The PDK used here is IHP SG13G2 with a modified .lib file: the timing, capacitance and power values were changed, while the .lef, .gds and wire RC files are unchanged. All results below are for the modified .lib, and differ from what the original PDK gives.

$ cat config.mk
export PLATFORM = ihp-sg13g2
export DESIGN_NAME = fetch_queue
export DESIGN_NICKNAME = d
export VERILOG_FILES = /design/src/rtl/fetch_queue_pkg.sv /design/src/rtl/fq_storage.sv /design/src/rtl/fetch_queue.sv
export SDC_FILE = /design/constraint.sdc
export NUM_CORES = 1
export LEC_CHECK = 0
export BUFFER_PORTS_ARGS = -buffer_cell sg13g2_buf_2
export CORE_UTILIZATION = 52
export CTS_CLUSTER_DIAMETER = 120
export DETAILED_ROUTE_END_ITERATION = 8
export LIB_FILES = /design/modified/sg13g2_stdcell_typ_1p20V_25C.lib
export PLACE_DENSITY = 0.78
export SETUP_SLACK_MARGIN = 0.4
export SYNTH_ARGS = -nofsm -noshare
export SYNTH_HDL_FRONTEND = slang
export SYNTH_SLANG_ARGS = --single-unit
$ cat constraint.sdc
create_clock -name clk -period 1.9 [get_ports clk]
set_input_delay 0.38 -clock clk [delete_from_list [all_inputs] [get_ports clk]]
set_output_delay 0.38 -clock clk [all_outputs]
set_load 0.02 [all_outputs]
$ cat src/rtl/fetch_queue_pkg.sv
// Shared pipeline definitions for fetch, decode and hazard logic.
package fetch_queue_pkg;

  localparam logic [31:0] NOP          = 32'h0000_0000;
  localparam int          PC_W         = 32;
  localparam int          PC_STEP_DEF  = 4;
  localparam logic [31:0] RESET_PC_DEF = 32'h0000_0000;
  localparam int          INSTR_W_DEF  = 32;

endpackage

$ cat src/rtl/fq_storage.sv
// Prefetch entry array: one write port, asynchronous read port.
module fq_storage #(
  parameter int DEPTH = 4,
  parameter int W     = 64,
  parameter int PTR_W = 2
) (
  input  logic             clk,
  input  logic             rst_n,
  input  logic             we_i,
  input  logic [PTR_W-1:0] wr_ptr_i,
  input  logic [W-1:0]     wdata_i,
  input  logic [PTR_W-1:0] rd_ptr_i,
  output logic [W-1:0]     rdata_o
);

  logic [W-1:0] mem_q [DEPTH];

  always_ff @(posedge clk or negedge rst_n) begin
    if (!rst_n) begin
      for (int i = 0; i < DEPTH; i++) begin
        mem_q[i] <= '0;
      end
    end else if (we_i) begin
      mem_q[wr_ptr_i] <= wdata_i;
    end
  end

  assign rdata_o = mem_q[rd_ptr_i];

endmodule

$ cat src/rtl/fetch_queue.sv
// Instruction fetch front end: fetch PC, prefetch queue and IF/ID head.
module fetch_queue
  import fetch_queue_pkg::*;
#(
  parameter int          ADDR_W   = 8,
  parameter int          DATA_W   = INSTR_W_DEF,
  parameter int          DEPTH    = 4,
  parameter int          PC_STEP  = PC_STEP_DEF,
  parameter logic [31:0] RESET_PC = RESET_PC_DEF
) (
  input  logic                     clk,
  input  logic                     reset,
  input  logic                     fetch_en,
  output logic [ADDR_W-1:0]        imem_addr,
  input  logic [DATA_W-1:0]        imem_data,
  input  logic                     redirect,
  input  logic [31:0]              redirect_pc,
  output logic                     id_valid,
  input  logic                     id_ready,
  output logic [DATA_W-1:0]        id_instr,
  output logic [31:0]              id_pc,
  output logic [31:0]              id_npc,
  output logic [$clog2(DEPTH):0]   count,
  output logic                     full,
  output logic                     empty
);

  localparam int PTR_W = $clog2(DEPTH);
  localparam int CNT_W = PTR_W + 1;
  localparam int EW    = DATA_W + PC_W;

  logic [31:0]      fpc_q, fpc_d;
  logic [PTR_W-1:0] wr_q, wr_d;
  logic [PTR_W-1:0] rd_q, rd_d;
  logic [CNT_W-1:0] cnt_q, cnt_d;
  logic             enq, deq;
  logic [EW-1:0]    rdata;

  assign full  = cnt_q == CNT_W'(DEPTH);
  assign empty = cnt_q == '0;
  assign count = cnt_q;

  assign deq = id_valid & id_ready & ~redirect;
  assign enq = fetch_en & ~redirect & (~full | deq);

  assign imem_addr = fpc_q[ADDR_W-1:0];

  assign id_valid = ~empty;
  assign id_pc    = rdata[PC_W-1:0];
  assign id_instr = empty ? DATA_W'(NOP) : rdata[EW-1:PC_W];
  assign id_npc   = id_pc + 32'(PC_STEP);

  fq_storage #(
    .DEPTH (DEPTH),
    .W     (EW),
    .PTR_W (PTR_W)
  ) u_storage (
    .clk      (clk),
    .rst_n    (reset),
    .we_i     (enq),
    .wr_ptr_i (wr_q),
    .wdata_i  ({imem_data, fpc_q}),
    .rd_ptr_i (rd_q),
    .rdata_o  (rdata)
  );

  always_comb begin
    fpc_d = fpc_q;
    wr_d  = wr_q;
    rd_d  = rd_q;
    cnt_d = cnt_q;
    if (redirect) begin
      fpc_d = redirect_pc;
      wr_d  = '0;
      rd_d  = '0;
      cnt_d = '0;
    end else begin
      if (enq) begin
        wr_d  = wr_q + PTR_W'(1);
        fpc_d = fpc_q + 32'(PC_STEP);
      end
      if (deq) begin
        rd_d = rd_q + PTR_W'(1);
      end
      // simultaneous enq and deq leaves occupancy unchanged
      if (enq && !deq) begin
        cnt_d = cnt_q + CNT_W'(1);
      end else if (!enq && deq) begin
        cnt_d = cnt_q - CNT_W'(1);
      end
    end
  end

  always_ff @(posedge clk or negedge reset) begin
    if (!reset) begin
      fpc_q <= RESET_PC;
      wr_q  <= '0;
      rd_q  <= '0;
      cnt_q <= '0;
    end else begin
      fpc_q <= fpc_d;
      wr_q  <= wr_d;
      rd_q  <= rd_d;
      cnt_q <= cnt_d;
    end
  end

endmodule

$ cat ihp-sg13g2_excerpts/config.mk
# Excerpt of ihp-sg13g2/config.mk
# The design's config.mk overrides what is set with ?=.
export DONT_USE_CELLS += \
sg13g2_lgcp_1 \
sg13g2_sighold \
sg13g2_slgcp_1 \
sg13g2_dfrbp_2
export IO_PLACER_V ?= Metal2
export IO_PLACER_H ?= Metal3
export CORE_MARGIN ?= 17.5
export PLACE_DENSITY ?= 0.65
export MIN_ROUTING_LAYER    ?= Metal2
export MAX_ROUTING_LAYER    ?= Metal5
$ cat ihp-sg13g2_excerpts/tech.lef
# Excerpt of ihp-sg13g2/lef/sg13g2_tech.lef
LAYER Metal1
  TYPE ROUTING ;
  DIRECTION HORIZONTAL ;
  PITCH 0.42 ;
  WIDTH 0.16 ;
END Metal1
LAYER Metal2
  TYPE ROUTING ;
  DIRECTION VERTICAL ;
  PITCH 0.48 ;
  WIDTH 0.20 ;
END Metal2
LAYER Metal3
  TYPE ROUTING ;
  DIRECTION HORIZONTAL ;
  PITCH 0.42 ;
  WIDTH 0.20 ;
END Metal3
LAYER Metal4
  TYPE ROUTING ;
  DIRECTION VERTICAL ;
  PITCH 0.48 ;
  WIDTH 0.20 ;
END Metal4
LAYER Metal5
  TYPE ROUTING ;
  DIRECTION HORIZONTAL ;
  PITCH 0.42 ;
  WIDTH 0.20 ;
END Metal5
# Excerpt of ihp-sg13g2/lef/sg13g2_stdcell.lef
SITE CoreSite
  CLASS CORE ;
  SIZE 0.48 BY 3.78 ;
END CoreSite
$ cat ihp-sg13g2_excerpts/setRC.tcl
# Excerpt of ihp-sg13g2/setRC.tcl
# kohm/um and pF/um, for estimates until the routed wires are extracted.
set_layer_rc -layer Metal2 -resistance 2.53519E-03 -capacitance 1.69121E-04
set_layer_rc -layer Metal3 -resistance 1.54329E-03 -capacitance 1.82832E-04
set_layer_rc -layer Metal4 -resistance 6.31424E-04 -capacitance 1.66454E-04
set_layer_rc -layer Metal5 -resistance 6.84051E-04 -capacitance 8.57431E-05
set_wire_rc -signal -resistance 2.07259E-03 -capacitance 1.73072E-04
set_wire_rc -clock -resistance 2.48603E-03 -capacitance 1.44812E-04
$ cat ihp-sg13g2_excerpts/modified/cells.lib
/* modified .lib (not the original values) */
/* An excerpt, not the whole library; the values are the modified ones that the flow read. Cells:
   for some kinds of gate, the type with the most total area after synthesis of the first run. It
   also covers part of the worst setup path after layout of the first run. Delay tables are given
   for some arcs of that path, cut to the rows and columns near its slews and loads. Where several
   tables fit an arc's edges, the slowest sets its delay; tables that set no delay on this path are
   left out. The other tables are samples, cut to their first index points. Everything else is left
   out. */
/* /design/modified/sg13g2_stdcell_typ_1p20V_25C.lib (modified) */
library (sg13g2_stdcell_typ_1p20V_25C) {
  delay_model : table_lookup;
  capacitive_load_unit (1,pf);
  leakage_power_unit : "1pW";
  time_unit : "1ns";
  voltage_unit : "1V";
  nom_voltage : 1.2;
  power_lut_template (POWER_7x7ds1) {
    variable_1 : input_transition_time;
    variable_2 : total_output_net_capacitance;
  }
  lu_table_template (TIMING_DELAY_7x7ds1) {
    variable_1 : input_net_transition;
    variable_2 : total_output_net_capacitance;
  }
  power_lut_template (passive_POWER_7x1ds1) {
    variable_1 : input_transition_time;
  }
  cell (sg13g2_a21oi_1) {
    area : 9.072;
    cell_leakage_power : 87.0025;
    pin (Y) {
      direction : "output";
      function : "!((A1*A2)+B1)";
      timing () {
        related_pin : "A1";
        timing_sense : negative_unate;
        timing_type : combinational;
        cell_rise (TIMING_DELAY_7x7ds1) {
          index_1 ("0.0186, 0.0966, 0.174");
          index_2 ("0.001, 0.0234");
          values ( \
            "0.0619215, 0.235888", \
            "0.0958951, 0.278734", \
            "0.114492, 0.314757" \
          );
        }
      }
    }
    pin (A1) {
      direction : "input";
      capacitance : 0.00244128;
      rise_capacitance : 0.0024186;
      fall_capacitance : 0.00246396;
    }
    pin (A2) {
      direction : "input";
      capacitance : 0.00247009;
      rise_capacitance : 0.00250761;
      fall_capacitance : 0.00243256;
    }
    pin (B1) {
      direction : "input";
      capacitance : 0.00233141;
      rise_capacitance : 0.00238853;
      fall_capacitance : 0.00227431;
    }
  }
  cell (sg13g2_and2_1) {
    area : 9.072;
    cell_leakage_power : 107.336;
    pin (X) {
      direction : "output";
      function : "(A*B)";
    }
    pin (A) {
      direction : "input";
      capacitance : 0.00259341;
      rise_capacitance : 0.00259526;
      fall_capacitance : 0.00259155;
    }
    pin (B) {
      direction : "input";
      capacitance : 0.00258684;
      rise_capacitance : 0.00264129;
      fall_capacitance : 0.00253239;
    }
  }
  cell (sg13g2_and4_1) {
    area : 14.5152;
    pin (X) {
      direction : "output";
      function : "(A*B*C*D)";
      timing () {
        related_pin : "C";
        timing_sense : positive_unate;
        timing_type : combinational;
        cell_rise (TIMING_DELAY_7x7ds1) {
          index_1 ("0.0186, 0.0966");
          index_2 ("0.001, 0.0234, 0.039");
          values ( \
            "0.116682, 0.188247, 0.22705", \
            "0.141027, 0.212841, 0.251918" \
          );
        }
      }
    }
    pin (A) {
      direction : "input";
      capacitance : 0.00241717;
      rise_capacitance : 0.00240353;
      fall_capacitance : 0.0024308;
    }
    pin (B) {
      direction : "input";
      capacitance : 0.00254571;
      rise_capacitance : 0.00258087;
      fall_capacitance : 0.00251054;
    }
    pin (C) {
      direction : "input";
      capacitance : 0.00254101;
      rise_capacitance : 0.00258567;
      fall_capacitance : 0.00249636;
    }
    pin (D) {
      direction : "input";
      capacitance : 0.00254913;
      rise_capacitance : 0.00260342;
      fall_capacitance : 0.00249484;
    }
  }
  cell (sg13g2_buf_1) {
    area : 7.2576;
    cell_leakage_power : 63.9839;
    pin (X) {
      direction : "output";
      function : "A";
      timing () {
        related_pin : "A";
        timing_sense : positive_unate;
        timing_type : combinational;
        cell_rise (TIMING_DELAY_7x7ds1) {
          index_1 ("0.0966, 0.174, 0.3294, 0.6408");
          index_2 ("0.001, 0.0234, 0.039");
          values ( \
            "0.109526, 0.196981, 0.254595", \
            "0.137, 0.225428, 0.282933", \
            "0.175439, 0.267569, 0.324966", \
            "0.227114, 0.328691, 0.385594" \
          );
        }
      }
    }
    pin (A) {
      direction : "input";
      capacitance : 0.00162964;
      rise_capacitance : 0.00165077;
      fall_capacitance : 0.00160852;
    }
  }
  cell (sg13g2_dfrbpq_1) {
    area : 48.9888;
    cell_leakage_power : 234.837;
    pin (Q) {
      direction : "output";
      function : "IQ";
    }
    pin (CLK) {
      direction : "input";
      capacitance : 0.00285277;
      rise_capacitance : 0.00305843;
      fall_capacitance : 0.00261283;
      internal_power () {
        rise_power (passive_POWER_7x1ds1) {
          index_1 ("0.0186, 0.0966");
          values ( \
            "0.00938978, 0.00906142" \
          );
        }
      }
    }
    pin (D) {
      direction : "input";
      capacitance : 0.00146221;
      rise_capacitance : 0.00145182;
      fall_capacitance : 0.00147261;
    }
    pin (RESET_B) {
      direction : "input";
      capacitance : 0.00523926;
      rise_capacitance : 0.00524949;
      fall_capacitance : 0.00523073;
    }
    ff (IQ,IQN) {
      clear : "RESET_B'";
      clocked_on : "CLK";
      next_state : "D";
    }
  }
  cell (sg13g2_dfrbpq_2) {
    area : 50.8032;
    pin (Q) {
      direction : "output";
      function : "IQ";
      timing () {
        related_pin : "CLK";
        timing_sense : non_unate;
        timing_type : rising_edge;
        cell_fall (TIMING_DELAY_7x7ds1) {
          index_1 ("0.0186, 0.0966");
          index_2 ("0.001, 0.0468, 0.078, 0.1296");
          values ( \
            "0.140109, 0.192502, 0.221952, 0.270147", \
            "0.171673, 0.224006, 0.253488, 0.301633" \
          );
        }
      }
    }
    pin (CLK) {
      direction : "input";
      capacitance : 0.00286243;
      rise_capacitance : 0.00306844;
      fall_capacitance : 0.00262208;
    }
    pin (D) {
      direction : "input";
      capacitance : 0.00146598;
      rise_capacitance : 0.00145573;
      fall_capacitance : 0.00147624;
    }
    pin (RESET_B) {
      direction : "input";
      capacitance : 0.00528464;
      rise_capacitance : 0.00529531;
      fall_capacitance : 0.00527575;
    }
    ff (IQ,IQN) {
      clear : "RESET_B'";
      clocked_on : "CLK";
      next_state : "D";
    }
  }
  cell (sg13g2_inv_1) {
    area : 5.4432;
    cell_leakage_power : 38.432;
    pin (Y) {
      direction : "output";
      function : "!(A)";
      timing () {
        related_pin : "A";
        timing_sense : negative_unate;
        timing_type : combinational;
        cell_rise (TIMING_DELAY_7x7ds1) {
          index_1 ("0.0186, 0.0966, 0.174");
          index_2 ("0.001, 0.0234");
          values ( \
            "0.0250889, 0.103574", \
            "0.0485967, 0.155402", \
            "0.0603403, 0.196457" \
          );
        }
      }
    }
    pin (A) {
      direction : "input";
      capacitance : 0.0030395;
      rise_capacitance : 0.00309435;
      fall_capacitance : 0.00298465;
    }
  }
  cell (sg13g2_mux2_1) {
    area : 18.144;
    cell_leakage_power : 142.877;
    pin (X) {
      direction : "output";
      function : "(!S*A0)+(S*A1)";
      internal_power () {
        related_pin : "S";
        rise_power (POWER_7x7ds1) {
          index_1 ("0.0186, 0.0966, 0.174");
          index_2 ("0.001, 0.0234");
          values ( \
            "0.0123444, 0.012862", \
            "0.0122202, 0.0127116", \
            "0.0121778, 0.0125728" \
          );
        }
      }
    }
    pin (A0) {
      direction : "input";
      capacitance : 0.00239127;
      rise_capacitance : 0.00242779;
      fall_capacitance : 0.00235475;
    }
    pin (A1) {
      direction : "input";
      capacitance : 0.00248076;
      rise_capacitance : 0.00251713;
      fall_capacitance : 0.0024444;
    }
    pin (S) {
      direction : "input";
      capacitance : 0.00434327;
      rise_capacitance : 0.00438307;
      fall_capacitance : 0.00430347;
    }
  }
  cell (sg13g2_mux4_1) {
    area : 38.1024;
    pin (X) {
      direction : "output";
      function : "(A0*(!S0*!S1))+(A1*(S0*!S1))+(A2*(!S0*S1))+(A3*(S0*S1))";
      timing () {
        related_pin : "S0";
        timing_sense : negative_unate;
        timing_type : combinational;
        when : "(A2 * !A3 * S1)";
        cell_rise (TIMING_DELAY_7x7ds1) {
          index_1 ("0.0186, 0.0966");
          index_2 ("0.001, 0.0234");
          values ( \
            "0.172263, 0.251274", \
            "0.208818, 0.288148" \
          );
        }
      }
    }
    pin (A0) {
      direction : "input";
      capacitance : 0.00239286;
      rise_capacitance : 0.00243026;
      fall_capacitance : 0.00235547;
    }
    pin (A1) {
      direction : "input";
      capacitance : 0.00237338;
      rise_capacitance : 0.00240847;
      fall_capacitance : 0.00233829;
    }
    pin (A2) {
      direction : "input";
      capacitance : 0.0023917;
      rise_capacitance : 0.00242761;
      fall_capacitance : 0.0023558;
    }
    pin (A3) {
      direction : "input";
      capacitance : 0.00244482;
      rise_capacitance : 0.00247972;
      fall_capacitance : 0.00240991;
    }
    pin (S0) {
      direction : "input";
      capacitance : 0.00709395;
      rise_capacitance : 0.00845437;
      fall_capacitance : 0.00573353;
    }
    pin (S1) {
      direction : "input";
      capacitance : 0.00431552;
      rise_capacitance : 0.00436304;
      fall_capacitance : 0.00426801;
    }
  }
  cell (sg13g2_nand2_1) {
    area : 7.2576;
    cell_leakage_power : 56.8719;
    pin (Y) {
      direction : "output";
      function : "!(A*B)";
    }
    pin (A) {
      direction : "input";
      capacitance : 0.00265506;
      rise_capacitance : 0.00269343;
      fall_capacitance : 0.00261668;
    }
    pin (B) {
      direction : "input";
      capacitance : 0.00273987;
      rise_capacitance : 0.00284835;
      fall_capacitance : 0.00263138;
    }
  }
  cell (sg13g2_nand4_1) {
    area : 10.8864;
    pin (Y) {
      direction : "output";
      function : "!(A*B*C*D)";
      timing () {
        related_pin : "B";
        timing_sense : negative_unate;
        timing_type : combinational;
        cell_fall (TIMING_DELAY_7x7ds1) {
          index_1 ("0.0186, 0.0966");
          index_2 ("0.001, 0.0234");
          values ( \
            "0.0619642, 0.216802", \
            "0.0844809, 0.244666" \
          );
        }
      }
    }
    pin (A) {
      direction : "input";
      capacitance : 0.00264135;
      rise_capacitance : 0.00267027;
      fall_capacitance : 0.00261241;
    }
    pin (B) {
      direction : "input";
      capacitance : 0.00276951;
      rise_capacitance : 0.00285842;
      fall_capacitance : 0.00268059;
    }
    pin (C) {
      direction : "input";
      capacitance : 0.00278674;
      rise_capacitance : 0.00288735;
      fall_capacitance : 0.00268614;
    }
    pin (D) {
      direction : "input";
      capacitance : 0.00275939;
      rise_capacitance : 0.00287157;
      fall_capacitance : 0.00264723;
    }
  }
  cell (sg13g2_nor2b_1) {
    area : 9.072;
    cell_leakage_power : 92.4832;
    pin (Y) {
      direction : "output";
      function : "!(A+!B_N)";
    }
    pin (A) {
      direction : "input";
      capacitance : 0.00230955;
      rise_capacitance : 0.00236793;
      fall_capacitance : 0.00225117;
    }
    pin (B_N) {
      direction : "input";
      capacitance : 0.00179008;
      rise_capacitance : 0.00181394;
      fall_capacitance : 0.00176623;
    }
  }
  cell (sg13g2_nor4_2) {
    area : 21.7728;
    pin (Y) {
      direction : "output";
      function : "!(A+B+C+D)";
      timing () {
        related_pin : "D";
        timing_sense : negative_unate;
        timing_type : combinational;
        cell_rise (TIMING_DELAY_7x7ds1) {
          index_1 ("0.0186, 0.0966, 0.174");
          index_2 ("0.001, 0.0468");
          values ( \
            "0.0572846, 0.312721", \
            "0.0796142, 0.336289", \
            "0.0960572, 0.361409" \
          );
        }
      }
    }
    pin (A) {
      direction : "input";
      capacitance : 0.00454952;
      rise_capacitance : 0.00449696;
      fall_capacitance : 0.00460207;
    }
    pin (B) {
      direction : "input";
      capacitance : 0.00451656;
      rise_capacitance : 0.00450285;
      fall_capacitance : 0.00453026;
    }
    pin (C) {
      direction : "input";
      capacitance : 0.00448093;
      rise_capacitance : 0.00450312;
      fall_capacitance : 0.00445874;
    }
    pin (D) {
      direction : "input";
      capacitance : 0.00437184;
      rise_capacitance : 0.00451776;
      fall_capacitance : 0.00422592;
    }
  }
  cell (sg13g2_o21ai_1) {
    area : 9.072;
    cell_leakage_power : 56.988;
    pin (Y) {
      direction : "output";
      function : "!((A1+A2)*B1)";
      timing () {
        related_pin : "A1";
        timing_sense : negative_unate;
        timing_type : combinational;
        cell_rise (TIMING_DELAY_7x7ds1) {
          index_1 ("0.0186, 0.0966");
          index_2 ("0.001, 0.0234, 0.039");
          values ( \
            "0.0815466, 0.272825, 0.4038", \
            "0.116325, 0.312359, 0.44368" \
          );
        }
      }
    }
    pin (A1) {
      direction : "input";
      capacitance : 0.00350641;
      rise_capacitance : 0.00360275;
      fall_capacitance : 0.00341008;
    }
    pin (A2) {
      direction : "input";
      capacitance : 0.00347422;
      rise_capacitance : 0.00366864;
      fall_capacitance : 0.00327981;
    }
    pin (B1) {
      direction : "input";
      capacitance : 0.00333802;
      rise_capacitance : 0.0034316;
      fall_capacitance : 0.00324443;
    }
  }
  cell (sg13g2_or4_1) {
    area : 14.5152;
    cell_leakage_power : 94.3228;
    pin (X) {
      direction : "output";
      function : "(A+B+C+D)";
      timing () {
        related_pin : "A";
        timing_sense : positive_unate;
        timing_type : combinational;
        cell_rise (TIMING_DELAY_7x7ds1) {
          index_1 ("0.0186, 0.0966");
          index_2 ("0.001, 0.0234, 0.039");
          values ( \
            "0.062146, 0.126216, 0.166866", \
            "0.10178, 0.165709, 0.206373" \
          );
        }
      }
    }
    pin (A) {
      direction : "input";
      capacitance : 0.00196677;
      rise_capacitance : 0.00197678;
      fall_capacitance : 0.00195676;
    }
    pin (B) {
      direction : "input";
      capacitance : 0.00189783;
      rise_capacitance : 0.00192451;
      fall_capacitance : 0.00187117;
    }
    pin (C) {
      direction : "input";
      capacitance : 0.00187294;
      rise_capacitance : 0.00191168;
      fall_capacitance : 0.0018342;
    }
    pin (D) {
      direction : "input";
      capacitance : 0.00181054;
      rise_capacitance : 0.00188979;
      fall_capacitance : 0.00173129;
    }
  }
  cell (sg13g2_xnor2_1) {
    area : 14.5152;
    cell_leakage_power : 105.174;
    pin (Y) {
      direction : "output";
      function : "!(A^B)";
      timing () {
        related_pin : "B";
        timing_sense : non_unate;
        timing_type : combinational;
        cell_rise (TIMING_DELAY_7x7ds1) {
          index_1 ("0.0186, 0.0966, 0.174");
          index_2 ("0.001, 0.0234, 0.039");
          values ( \
            "0.0433688, 0.165793, 0.248614", \
            "0.069404, 0.198925, 0.282013", \
            "0.0857321, 0.230457, 0.314437" \
          );
        }
      }
      internal_power () {
        related_pin : "B";
        rise_power (POWER_7x7ds1) {
          index_1 ("0.0186, 0.0966, 0.174");
          index_2 ("0.001, 0.0234, 0.039");
          values ( \
            "0.00715919, 0.00712944, 0.00696702", \
            "0.00685572, 0.00699761, 0.00696313", \
            "0.00686075, 0.00701015, 0.00696066" \
          );
        }
      }
    }
    pin (A) {
      direction : "input";
      capacitance : 0.00573423;
      rise_capacitance : 0.00576808;
      fall_capacitance : 0.00570037;
    }
    pin (B) {
      direction : "input";
      capacitance : 0.00519008;
      rise_capacitance : 0.0052118;
      fall_capacitance : 0.00516835;
    }
  }
}
The following results are with the modified .lib, not the original.
Word-level counts from Yosys, hierarchy flattened

Cells that the tools add are included.

Flip-flop bits (word level): 295
Bits of input ports: 69
Output and inout bits: 110
Word-level logic and storage cells: 53

$add $sub $neg: 6
Order comparisons: 3
Eq/ne operators: 1
Mux-type cells: 16
Bitwise logic cells: 10
Reductions and logical operators: 9

Operators by type and width:

| kind                                                        | count |
|---|---|
| bitwise mux 256 bit                                         | 1 |
| two-way mux 64 bit                                          | 3 |
| binary-select mux 64 bit (select 2 bit)                     | 1 |
| demux 64 bit (select 2 bit)                                 | 1 |
| two-way mux 32 bit                                          | 3 |
| adder 32 x 3 -> 32 bit (second input constant)              | 2 |
| two-way mux 3 bit                                           | 3 |
| two-way mux 2 bit                                           | 4 |
| >= comparator 3 bit (second input constant)                 | 2 |
| inverter 2 -> 3 bit                                         | 2 |
| adder 2 x 1 -> 2 bit (second input constant)                | 2 |
| bitwise AND 1 bit                                           | 4 |
| nonzero test 2 bit                                          | 2 |
| adder 3 x 1 -> 3 bit (second input constant)                | 1 |
| == test 3 bit (second input constant)                       | 1 |
| logical AND 1 bit                                           | 3 |
| zero test 3 bit                                             | 1 |
| less-than comparator 3 x 1 -> 1 bit (second input constant) | 1 |
| inverter 1 bit                                              | 3 |
| nonzero test 3 bit                                          | 1 |
| subtractor 3 x 1 -> 3 bit (second input constant)           | 1 |
| zero test 1 bit                                             | 2 |
| OR 1 bit                                                    | 1 |

Longest topological paths before layout

Gate-level depths: netlist of the first run.

Depth after elaboration: 11
Gate-level depth with buffers: 10
Mapped depth without buffers: 6

Cells and area by module

A second synthesis of the first run with hierarchy kept.

Cell total of the unflattened synthesis: 1001
Area, all modules: 26677.1 µm²

Modules (own cells, without submodules):

| module      | times used | cells an instance | area an instance (µm²) | sequential area each (µm²) |
|---|---|---|---|---|
| fq_storage  | 1          | 625               | 21190.4                | 12541.1 |
| fetch_queue | 1          | 376               | 5486.7                 | 1910.6 |

Least setup slack after synthesis of the first run

Ideal clock, no wire load.

Kind: flip-flop to output port
Start point: reg rd_q[0]
End point: out id_npc[31]
Arrival: 1597 ps
Data required time: 1520 ps
Setup slack: -77 ps
Cell stages (with the launch flop): 10
Buffers on the path: 3
Cell sequence: dfrbpq_1 -> buf_16 -> buf_16 -> mux4_1 -> and4_1 -> buf_8 -> nand4_1 -> nor4_2 -> nand4_1 -> xnor2_1

Word-level cells in the longest chain between the ends: 5

Ends and longest elaborated chain:

| item                                                  | line               | text |
|---|---|---|
| start: declaration                                    | fetch_queue.sv:34  | `logic [PTR_W-1:0] rd_q, rd_d;` |
| start signal: assignment                              | fetch_queue.sv:103 | `rd_q <= rd_d;` |
| inverter 2 -> 3 bit (not written as such)             | fq_storage.sv:28   | `assign rdata_o = mem_q[rd_ptr_i];` |
| binary-select mux 64 bit (select 2 bit)               | fq_storage.sv:28   |  |
| two-way mux 64 bit (not written as such) (2 in a row) | fq_storage.sv:28   |  |
| net id_pc[4]                                          | fetch_queue.sv:21  | `output logic [31:0] id_pc,` |
| adder 32 x 3 -> 32 bit                                | fetch_queue.sv:51  | `assign id_npc = id_pc + 32'(PC_STEP);` |
| end: declaration                                      | fetch_queue.sv:22  | `output logic [31:0] id_npc,` |

The timed path passes the listed nets, and every way through them passes these cells. The select of a mux whose other input is x is not followed.

Worst setup path after layout of the first run

Start point: reg rd_q[0]
End point: out id_npc[28]

Word-level cells in the longest chain between the ends: 5

Ends and longest elaborated chain:

| item                                                  | line |
|---|---|
| inverter 2 -> 3 bit (not written as such)             | fq_storage.sv:28 |
| binary-select mux 64 bit (select 2 bit)               | fq_storage.sv:28 |
| two-way mux 64 bit (not written as such) (2 in a row) | fq_storage.sv:28 |
| adder 32 x 3 -> 32 bit                                | fetch_queue.sv:51 |

Every way passes these cells. The select of a mux whose other input is x is not followed.

The excerpt's cells in the synthesized netlist of the first run

Instances and area:

| cell type        | count | total area (µm²) |
|---|---|---|
| dfrbpq_1         | 295   | 14451.7 |
| mux2_1           | 252   | 4572.3 |
| mux4_1           | 64    | 2438.6 |
| xnor2_1          | 42    | 609.6 |
| buf_1            | 79    | 573.4 |
| nand2_1          | 63    | 457.2 |
| o21ai_1          | 39    | 353.8 |
| nor2b_1          | 36    | 326.6 |
| nand4_1          | 12    | 130.6 |
| inv_1            | 15    | 81.6 |
| and2_1           | 7     | 63.5 |
| and4_1           | 4     | 58.1 |
| a21oi_1          | 4     | 36.3 |
| or4_1            | 2     | 29.0 |
| nor4_2           | 1     | 21.8 |
| other types (15) | 125   | 1453.3 |
| total            | 1040  | 25657.4 |

Slew, load and delay along the final worst setup path of the first run

With extracted wires. A load is pins plus wire; the timer also models wire resistance, so a delay can differ from the table's value at that load.

Kind: flip-flop to output port
Clock arrival at the launching flip-flop: 0.3915 ns

Arcs:

| cell type | pins     | edges        | wire delay to the input (ns) | input slew (ns) | load (pF) | cell delay (ns) | output arrival (ns) |
|---|---|---|---|---|---|---|---|
| dfrbpq_2  | CLK -> Q | rise -> fall | 0.0000                       | 0.0335          | 0.0537    | 0.2043          | 0.5958 |
| buf_8     | A -> X   | fall -> fall | 0.0007                       | 0.0767          | 0.0336    | 0.1350          | 0.7315 |
| mux4_1    | S0 -> X  | fall -> rise | 0.0002                       | 0.0384          | 0.0100    | 0.2134          | 0.9451 |
| and4_1    | C -> X   | rise -> rise | 0.0001                       | 0.0590          | 0.0091    | 0.1552          | 1.1004 |
| nand4_1   | B -> Y   | rise -> fall | 0.0001                       | 0.0519          | 0.0075    | 0.1170          | 1.2175 |
| buf_2     | A -> X   | fall -> fall | 0.0001                       | 0.1031          | 0.0196    | 0.1646          | 1.3822 |
| nor4_2    | D -> Y   | fall -> rise | 0.0006                       | 0.0578          | 0.0160    | 0.1520          | 1.5349 |
| buf_1     | A -> X   | rise -> rise | 0.0005                       | 0.1761          | 0.0081    | 0.1657          | 1.7010 |
| buf_8     | A -> X   | rise -> rise | 0.0001                       | 0.0614          | 0.0296    | 0.1158          | 1.8169 |
| nand3_1   | A -> Y   | rise -> fall | 0.0007                       | 0.0386          | 0.0061    | 0.0717          | 1.8893 |
| xnor2_1   | B -> Y   | fall -> rise | 0.0001                       | 0.0651          | 0.0086    | 0.1016          | 1.9909 |
| buf_8     | A -> X   | rise -> rise | 0.0001                       | 0.0937          | 0.0252    | 0.1344          | 2.1254 |

Arrival: 2.1259 ns
Data required time: 1.5200 ns
Setup slack: -0.6059 ns

The following results are with the modified .lib, not the original.
==> results.toml, run 1 <==
[route]
avgViaCountPerCell = 6.61
wl_metal4_um = 690
routedWlPerCell_um = 35.9
wirelength_mm = 50.3
vias = 9264
wl_metal2_mm = 27.1
drtPass1Iterations = 4
wl_metal3_mm = 22.5
antenna_left = 0
drc = 0
drt-initial-drc-count = 424

[finish]
final-instance-count-excl-fill = 1401
nets = 1468
synthToLayoutAreaGrowth_pct = 27.7
antenna_cells = 0
finish.instance_area_sq_um = 32800
fin_util_pct = 67.4
drive_above_1_share_pct = 28.9

[global_routing]
grtUsageTotal_pct = 9.72
grt_pass1_wl_mm = 74.9
grt_max_degree = 9
grt_pass1_vias = 10059
overflow = 0
antenna_found_initial = 0

[floorplanning]
nWellTaps = 0
start_util_pct = 52.8
die_area_sq_um = 66100
fp.coreArea_sq_um = 48600
die_y_um = 257
die_w_um = 257
io_pins = 179
rows = 58

[place]
port_buffers = 178
dp_hpwl_mm = 36.3
preCtsSetupSlack_ps = -295
placed_area_sq_um = 27900
dpl.cell_count = 1315
gp_congestion = 0.513

[clock_network]
path_clk_slew_ps = 30
cts_sinks = 295
cts_tree = "done"
clock_path_buffers = 3
htree_levels = 3
root_buffer = "buf_8"
worstSkewPairLatency_ps = 390
cts_buffers = 46

[setup_path]
cp_data_arrival_time_ps = 2130
worst_setup_path_start_kind = "flop"
worst-path-max-fanout = 8
worstPathRequired_ps = 1520
endpoint_kind = "output pin"
path_class = "flop to output pin"

[worst_hold_path]
hold_path.class = "input pin to flop"

[synthesis]
syn_nets = 1109
synth_top_area_cell = "dfrbpq_1"
synth_area_sq_um = 25700
synth.avg_cell_area_sq_um = 24.7
synth_area_leaders = "dfrbpq_1, mux2_1, mux4_1, xnor2_1, buf_1"
yosysWarnings = 1
ys_types = 30
ys_ff_latch = 295
postSynthCellCount = 1040
synth_top_area_share_pct = 56.3
ys_seq_area_share_pct = 56.3

[sta]
fin_crit_ps = 2510
rsz0062_at_grt = "yes"
hold_viol = 0
slew_violations = 0
fmax_ghz = 0.399
drv_fanout = 0
whs_ps = 165
setup_slack_ps = -606
tns_ps = -18300
tightest_slew_ps = 326
setup_viol = 67
slew_headroom_pct = 87.0
finalCritPeriodShare_pct = 132
fin_worst_skew_ps = 11.4

[power_and_ir_drop]
p_leak_nw = 665
power_density_nw_per_um2 = 650
finalPower_mw = 21.3
vdd.ir_drop.worst_mv = 10.0

[job]
cap_violations = 0

[run_status]
status = "complete, but fails checks"
violations = "setup timing"
cell type report:
cell class / instances / area [sq um]
timing repair buffer: 432 / 5980
clock buffer: 49 / 2030
fill: 1996 / 15900
multi-input combinational: 609 / 10200
inverter: 15 / 81.6
sequential: 295 / 14500
clock inverter: 1 / 5.44
Yosys cell counts (all sizes together):
cell,count
nand2b,2
buf,121
nor4,8
nand2,63
and3,5
xor2,22
and2,7
or2,1
inv,15
and4,4
mux2,252
or4,2
nor3,13
mux4,64
xnor2,42
o21ai,39
a21oi,4
nand4,12
nand3b,2
or3,2
nor2,14
nor2b,36
nand3,15
dfrbpq,295
cells by family (layout without fill, tap and decap cells):
family | Yosys count | in the layout | share of synthesized area, %
and+or+nand+nor | 186 | 186 | 6.50
buffers and inverters | 136 | 497 | 4.71
DFF | 295 | 295 | 56.3
xor gates and xnor gates | 64 | 64 | 3.62
muxes | 316 | 316 | 27.3
AOI/OAI and AO/OA | 43 | 43 | 1.52
final timing paths:
kind / start / end / slack (ps) / depth (start not counted)
worst min register to register: u_storage.mem_q[20] / u_storage.mem_q[20] / 260 / 2
worst min-delay path: redirect_pc[20] / fpc_q[20] / 160 / 3
worst max register to register: fpc_q[8] / fpc_q[29] / 420 / 6
max in group asynchronous: reset / u_storage.mem_q[43] / 710 / 4
min in group asynchronous: reset / u_storage.mem_q[115] / 290 / 1
worst max-delay path: rd_q[0] / id_npc[28] / -610 / 11
per-layer routing:
metal,up-vias,GRT usage (%),share of wire (%)
Metal5,-,0,0
Metal4,0,0.144,1.4
Metal3,105,15.8,45
Metal2,4476,23.7,54
Metal1,4683,-,-
registers in the layout, summed over array words and instances, names as in the netlist:
register         cells
wr_q                 2
fpc_q               32
count                3
rd_q                 2
u_storage.mem_q    256
critical path, cell delays in order, from the launching register on:
cell and delay [ps]:
dfrbpq_2 200, buf_8 140, mux4_1 210, and4_1 160, nand4_1 120, buf_2 160
nor4_2 150, buf_1 170, buf_8 120, nand3_1 70, xnor2_1 100, buf_8 130
where the power goes:
part           total, mW  switching [mW]  internal [mW]
clock               6.63            1.65           4.98
combinational       5.03            1.42           3.61
sequential          9.66           0.629           9.03
total               21.3            3.70           17.6
cells in the final DEF, fill, tap and decap left out, drive strengths merged:
master / count
a21oi: 4
and2: 7
and3: 5
and4: 4
buf: 481
dfrbpq: 295
inv: 16
mux2: 252
mux4: 64
nand2: 63
nand2b: 2
nand3: 15
nand3b: 2
nand4: 12
nor2: 14
nor2b: 36
nor3: 13
nor4: 8
o21ai: 39
or2: 1
or3: 2
or4: 2
xnor2: 42
xor2: 22
what timing repair did:
action	CTS	global route
endpoints found under the setup margin	143	298
hold buffers	0	0
setup buffers	22	14
pin swaps	11	16
resized for setup	205	87
No activity file was read; power rests on OpenSTA's default activity.
==> inputs of run 2 (changes only) <==
- CELL_PAD_IN_SITES_DETAIL_PLACEMENT: unset -> 0
- CELL_PAD_IN_SITES_GLOBAL_PLACEMENT: unset -> 1
- CORE_UTILIZATION: 52 -> 45
- PLACE_DENSITY: 0.78 -> unset
- PLACE_DENSITY_LB_ADDON: unset -> 0.1
The following results are with the modified .lib, not the original.
==> results.toml, run 2 (same netlist as run 1, synthesis figures left out) <==
[route]
wl_metal2_mm = 27.0
avgViaCountPerCell = 6.37
drc = 0
drtPass1Iterations = 4
wirelength_mm = 49.3
routedWlPerCell_um = 35.4
wl_metal4_um = 454
vias = 8867
drt-initial-drc-count = 396
antenna_left = 0
wl_metal3_mm = 21.8

[finish]
final_common_cell = "dfrbpq_1"
register_area_sq_um = 14500
drive_above_1_share_pct = 28.6
multiInputGateArea_sq_um = 10200
top_register = "u_storage.mem_q"
fin_util_pct = 57.2
antenna_cells = 0
layout_common_cells = "dfrbpq_1, mux2_1, buf_2"
synthToLayoutAreaGrowth_pct = 24.3
nets = 1458
largest_register_ffs = 256
n_fill_cell = 2756

[clock_network]
root_buffer = "buf_8"
clock_path_buffers = 3
worstSkewPairLatency_ps = 390
cts_buffers = 46
cts_tree = "done"
htree_levels = 3
cts_hold_buf = 0
cts_sinks = 295
path_clk_slew_ps = 30

[global_routing]
overflow = 0
grt_pass1_vias = 10018
grtUsageTotal_pct = 8.43
grt_util_metal4_pct = 0.0283
grt_pass1_wl_mm = 74.6
use_metal2_pct = 20.9
grt_max_degree = 9
antenna_found_initial = 0
busiest_layer = "Metal2"
metal3_usage_pct = 13.5

[sta]
fmax_ghz = 0.409
setup_slack_ps = -545
fin_worst_skew_ps = 13.6
tightest_slew_ps = 310
rsz0062_at_grt = "yes"
slew_violations = 0
hold_viol = 0
drv_fanout = 0
fin_crit_ps = 2440
finalCritPeriodShare_pct = 129
whs_ps = 175
setup_viol = 30
slew_headroom_pct = 87.6
tns_ps = -9370

[floorplanning]
die_area_sq_um = 75000
start_util_pct = 46.0
nWellTaps = 0
fp.coreArea_sq_um = 55800
rows = 62
die_y_um = 274
die_w_um = 274
io_pins = 179

[setup_path]
worst_setup_path_start_kind = "flop"
worstPathRequired_ps = 1520
endpoint_kind = "output pin"
cp_data_arrival_time_ps = 2060
startpoint = "rd_q[0]"
r2r_slack_ps = 500
r2r-start = "count[1]"
worst-path-max-fanout = 8
ff2ff_path_depth = 9
reg2reg_to = "u_storage.mem_q[9]"
path_class = "flop to output pin"

[run_status]
status = "complete, but fails checks"
violations = "setup timing"

[job]
cap_violations = 0

[place]
gp_congestion = 0.515
port_buffers = 178
dp_hpwl_mm = 36.9

[power_and_ir_drop]
sw_frac_of_total_pct = 17.1
p_seq_share_pct = 46.4
p_clk_share_pct = 32.0
p_int_mw = 17.2
p_switching_mw = 3.54
pwr-share-comb_pct = 21.6
p_leak_nw = 868
vdd.ir_drop.worst_mv = 14.0
finalPower_mw = 20.7
power_density_nw_per_um2 = 649

[worst_hold_path]
hp-start = "redirect_pc[8]"
min_to = "fpc_q[8]"
hold_path.class = "input pin to flop"
hold_depth = 3
run 2: critical path: stages, from the launching register on:
cell	delay, ps
dfrbpq_2	210
buf_1	130
mux4_1	240
and3_1	180
nand4_1	140
nor4_2	230
buf_8	180
nand4_1	100
xnor2_1	120
buf_8	140
run 2: cell type report:
type | count | share of cell area, %
sequential | 295 | 45.3
multi-input combinational | 609 | 32.0
timing repair buffer | 422 | 15.9
clock buffer | 49 | 6.35
inverter | 15 | 0.296
clock inverter | 1 | 0.0171
run 2: worst max path at each step:
stage | endpoint | slack, ps | cells after the start
6_report | id_npc[31] | -540 | 9
2_1_floorplan | id_npc[31] | -30 | 9
3_5_place_dp | id_npc[31] | -350 | 10
4_1_cts | id_npc[31] | -580 | 10
5_1_grt | id_npc[31] | -740 | 9
3_3_place_gp | id_npc[26] | -330 | 10
run 2: metal layers:
metal   up-vias  part of all wire [%]
Metal5        -                     0
Metal4        0                  0.92
Metal3       48                    44
Metal2     4156                    55
Metal1     4663                     -
run 2: what timing repair did:
action	4_1_cts	5_1_grt
pin swaps	9	16
setup endpoints to repair	116	292
gates resized for setup	118	121
setup buffers	14	11
run 2: through the flow:
step	std cells	worst slack, ps	area (sq um)
after floorplan	1040	-25.4	26000
after global placement	1316	-326	27900
after detailed placement	1316	-349	27900
after CTS	1380	-584	31000
after global routing	1391	-735	31900
final	1391	-545	31900
run 2: power by group through the flow:
stage / clock network, mW / registers, mW / logic (mW)
after floorplan: 0 / 9.39 / 2.78
after global placement: 0 / 9.69 / 3.65
after detailed placement: 0 / 9.69 / 3.68
after CTS: 6.67 / 9.62 / 4.15
after global routing: 6.90 / 9.76 / 4.75
final: 6.62 / 9.61 / 4.48
==> inputs of run 3 (changes only) <==
- CELL_PAD_IN_SITES_DETAIL_PLACEMENT: 0 -> 1
- PLACE_DENSITY: unset -> 0.76
- PLACE_DENSITY_LB_ADDON: 0.1 -> unset
The following results are with the modified .lib, not the original.
==> results.toml, run 3 (same netlist as run 1, synthesis figures left out) <==
[sta]
fin_crit_ps = 2440
slew_violations = 0
hold_viol = 0
fmax_ghz = 0.410
slew_headroom_pct = 87.1
setup_viol = 71
tightest_slew_ps = 323
drv_fanout = 0
setup_slack_ps = -540
fin_worst_skew_ps = 8.31
finalCritPeriodShare_pct = 128
whs_ps = 167
rsz0062_at_grt = "yes"

[run_status]
status = "complete, but fails checks"
violations = "setup timing"

[clock_network]
cts_hold_buf = 0
path_clk_slew_ps = 30
htree_levels = 3
worstSkewPairLatency_ps = 390
root_buffer = "buf_8"
cts_tree = "done"
clock_path_buffers = 3
cts_sinks = 295
cts_buffers = 46

[floorplanning]
die_y_um = 274
nWellTaps = 0
fp.coreArea_sq_um = 55800
die_w_um = 274
io_pins = 179
rows = 62
start_util_pct = 46.0
die_area_sq_um = 75000

[power_and_ir_drop]
vdd.ir_drop.worst_mv = 12.1
p_leak_nw = 808
power_density_nw_per_um2 = 654

[finish]
final-instance-count-excl-fill = 1406
fin_util_pct = 59.2
final_common_cell = "dfrbpq_1"
synthToLayoutAreaGrowth_pct = 28.8
largest_register_ffs = 256
drive_above_1_share_pct = 29.1
nets = 1473
top_register = "u_storage.mem_q"
antenna_cells = 0
layout_common_cells = "dfrbpq_1, mux2_1, buf_2"
finish.instance_area_sq_um = 33100

[route]
wl_metal2_mm = 29.9
wl_metal4_um = 312
avgViaCountPerCell = 6.65
drtPass1Iterations = 5
routedWlPerCell_um = 38.4
drt-initial-drc-count = 362
wl_metal3_mm = 23.8
vias = 9344
antenna_left = 0
wirelength_mm = 54.0
drc = 0

[global_routing]
grt_pass1_vias = 10527
grt_pass1_wl_mm = 81.3
grtUsageTotal_pct = 9.19
grt_max_degree = 9
overflow = 0
antenna_found_initial = 0

[place]
port_buffers = 178
gp_congestion = 0.533
dp_hpwl_mm = 39.1
placed_area_sq_um = 27900
dpl.cell_count = 1311

[setup_path]
worstPathRequired_ps = 1520
worst_setup_path_start_kind = "flop"
cp_data_arrival_time_ps = 2060
worst-path-max-fanout = 6
path_class = "flop to output pin"
endpoint_kind = "output pin"

[job]
cap_violations = 0

[worst_hold_path]
hold_path.class = "input pin to flop"
[run 3: critical path, cell delays in order, from the launching register on]
cell	delay, ps
dfrbpq_2	220
buf_8	150
buf_4	150
mux4_1	160
and3_1	120
nand3_1	110
nor4_2	220
buf_8	180
nand4_1	110
xnor2_1	120
buf_8	140
[run 3: metal layers]
layer | GRT usage [%] | part of all wire (%)
Metal5 | 0 | 0
Metal4 | 0 | 0.58
Metal2 | 23.0 | 55
Metal3 | 14.6 | 44
[run 3: repair_timing]
item | 4_1_cts | 5_1_grt
gates cloned | 0 | 0
setup buffers | 28 | 17
endpoints found under the hold margin | 0 | 0
resized for setup | 247 | 68
endpoints found under the setup margin | 238 | 304
pin swaps | 19 | 14
[run 3: area by class of cell]
class | instances | area, sq um
clock buffers | 49 | 2030
flip-flops and latches | 295 | 14500
fillers | 3002 | 22700
inverters | 15 | 107
repair buffers | 437 | 6220
multi-input cells | 609 | 10200
clock inverters | 1 | 5.44
[run 3: worst paths after layout]
kind	start	endpoint	slack [ps]	depth (start not counted)
worst max-delay path	rd_q[0]	id_npc[31]	-540	10
worst min register to register	u_storage.mem_q[28]	u_storage.mem_q[28]	260	2
worst min-delay path	redirect_pc[23]	fpc_q[23]	170	3
max in group asynchronous	reset	u_storage.mem_q[94]	730	4
min in group asynchronous	reset	fpc_q[31]	270	1
worst max register to register	count[1]	u_storage.mem_q[250]	470	9
[run 3: power by group]
group | switching (mW) | internal [mW]
clock | 1.66 | 4.98
sequential | 0.615 | 9.03
combinational | 1.49 | 3.85
total | 3.77 | 17.9
[run 3: through the flow]
step	setup WS (ps)	TNS, ps	power (mW)
6_report	-540	-14200	21.6
5_1_grt	-717	-24250	22.3
4_1_cts	-545	-12020	21.4
3_5_place_dp	-269	-1920	13.4
3_3_place_gp	-197	-1170	13.3
2_1_floorplan	-25.4	-25.4	12.2
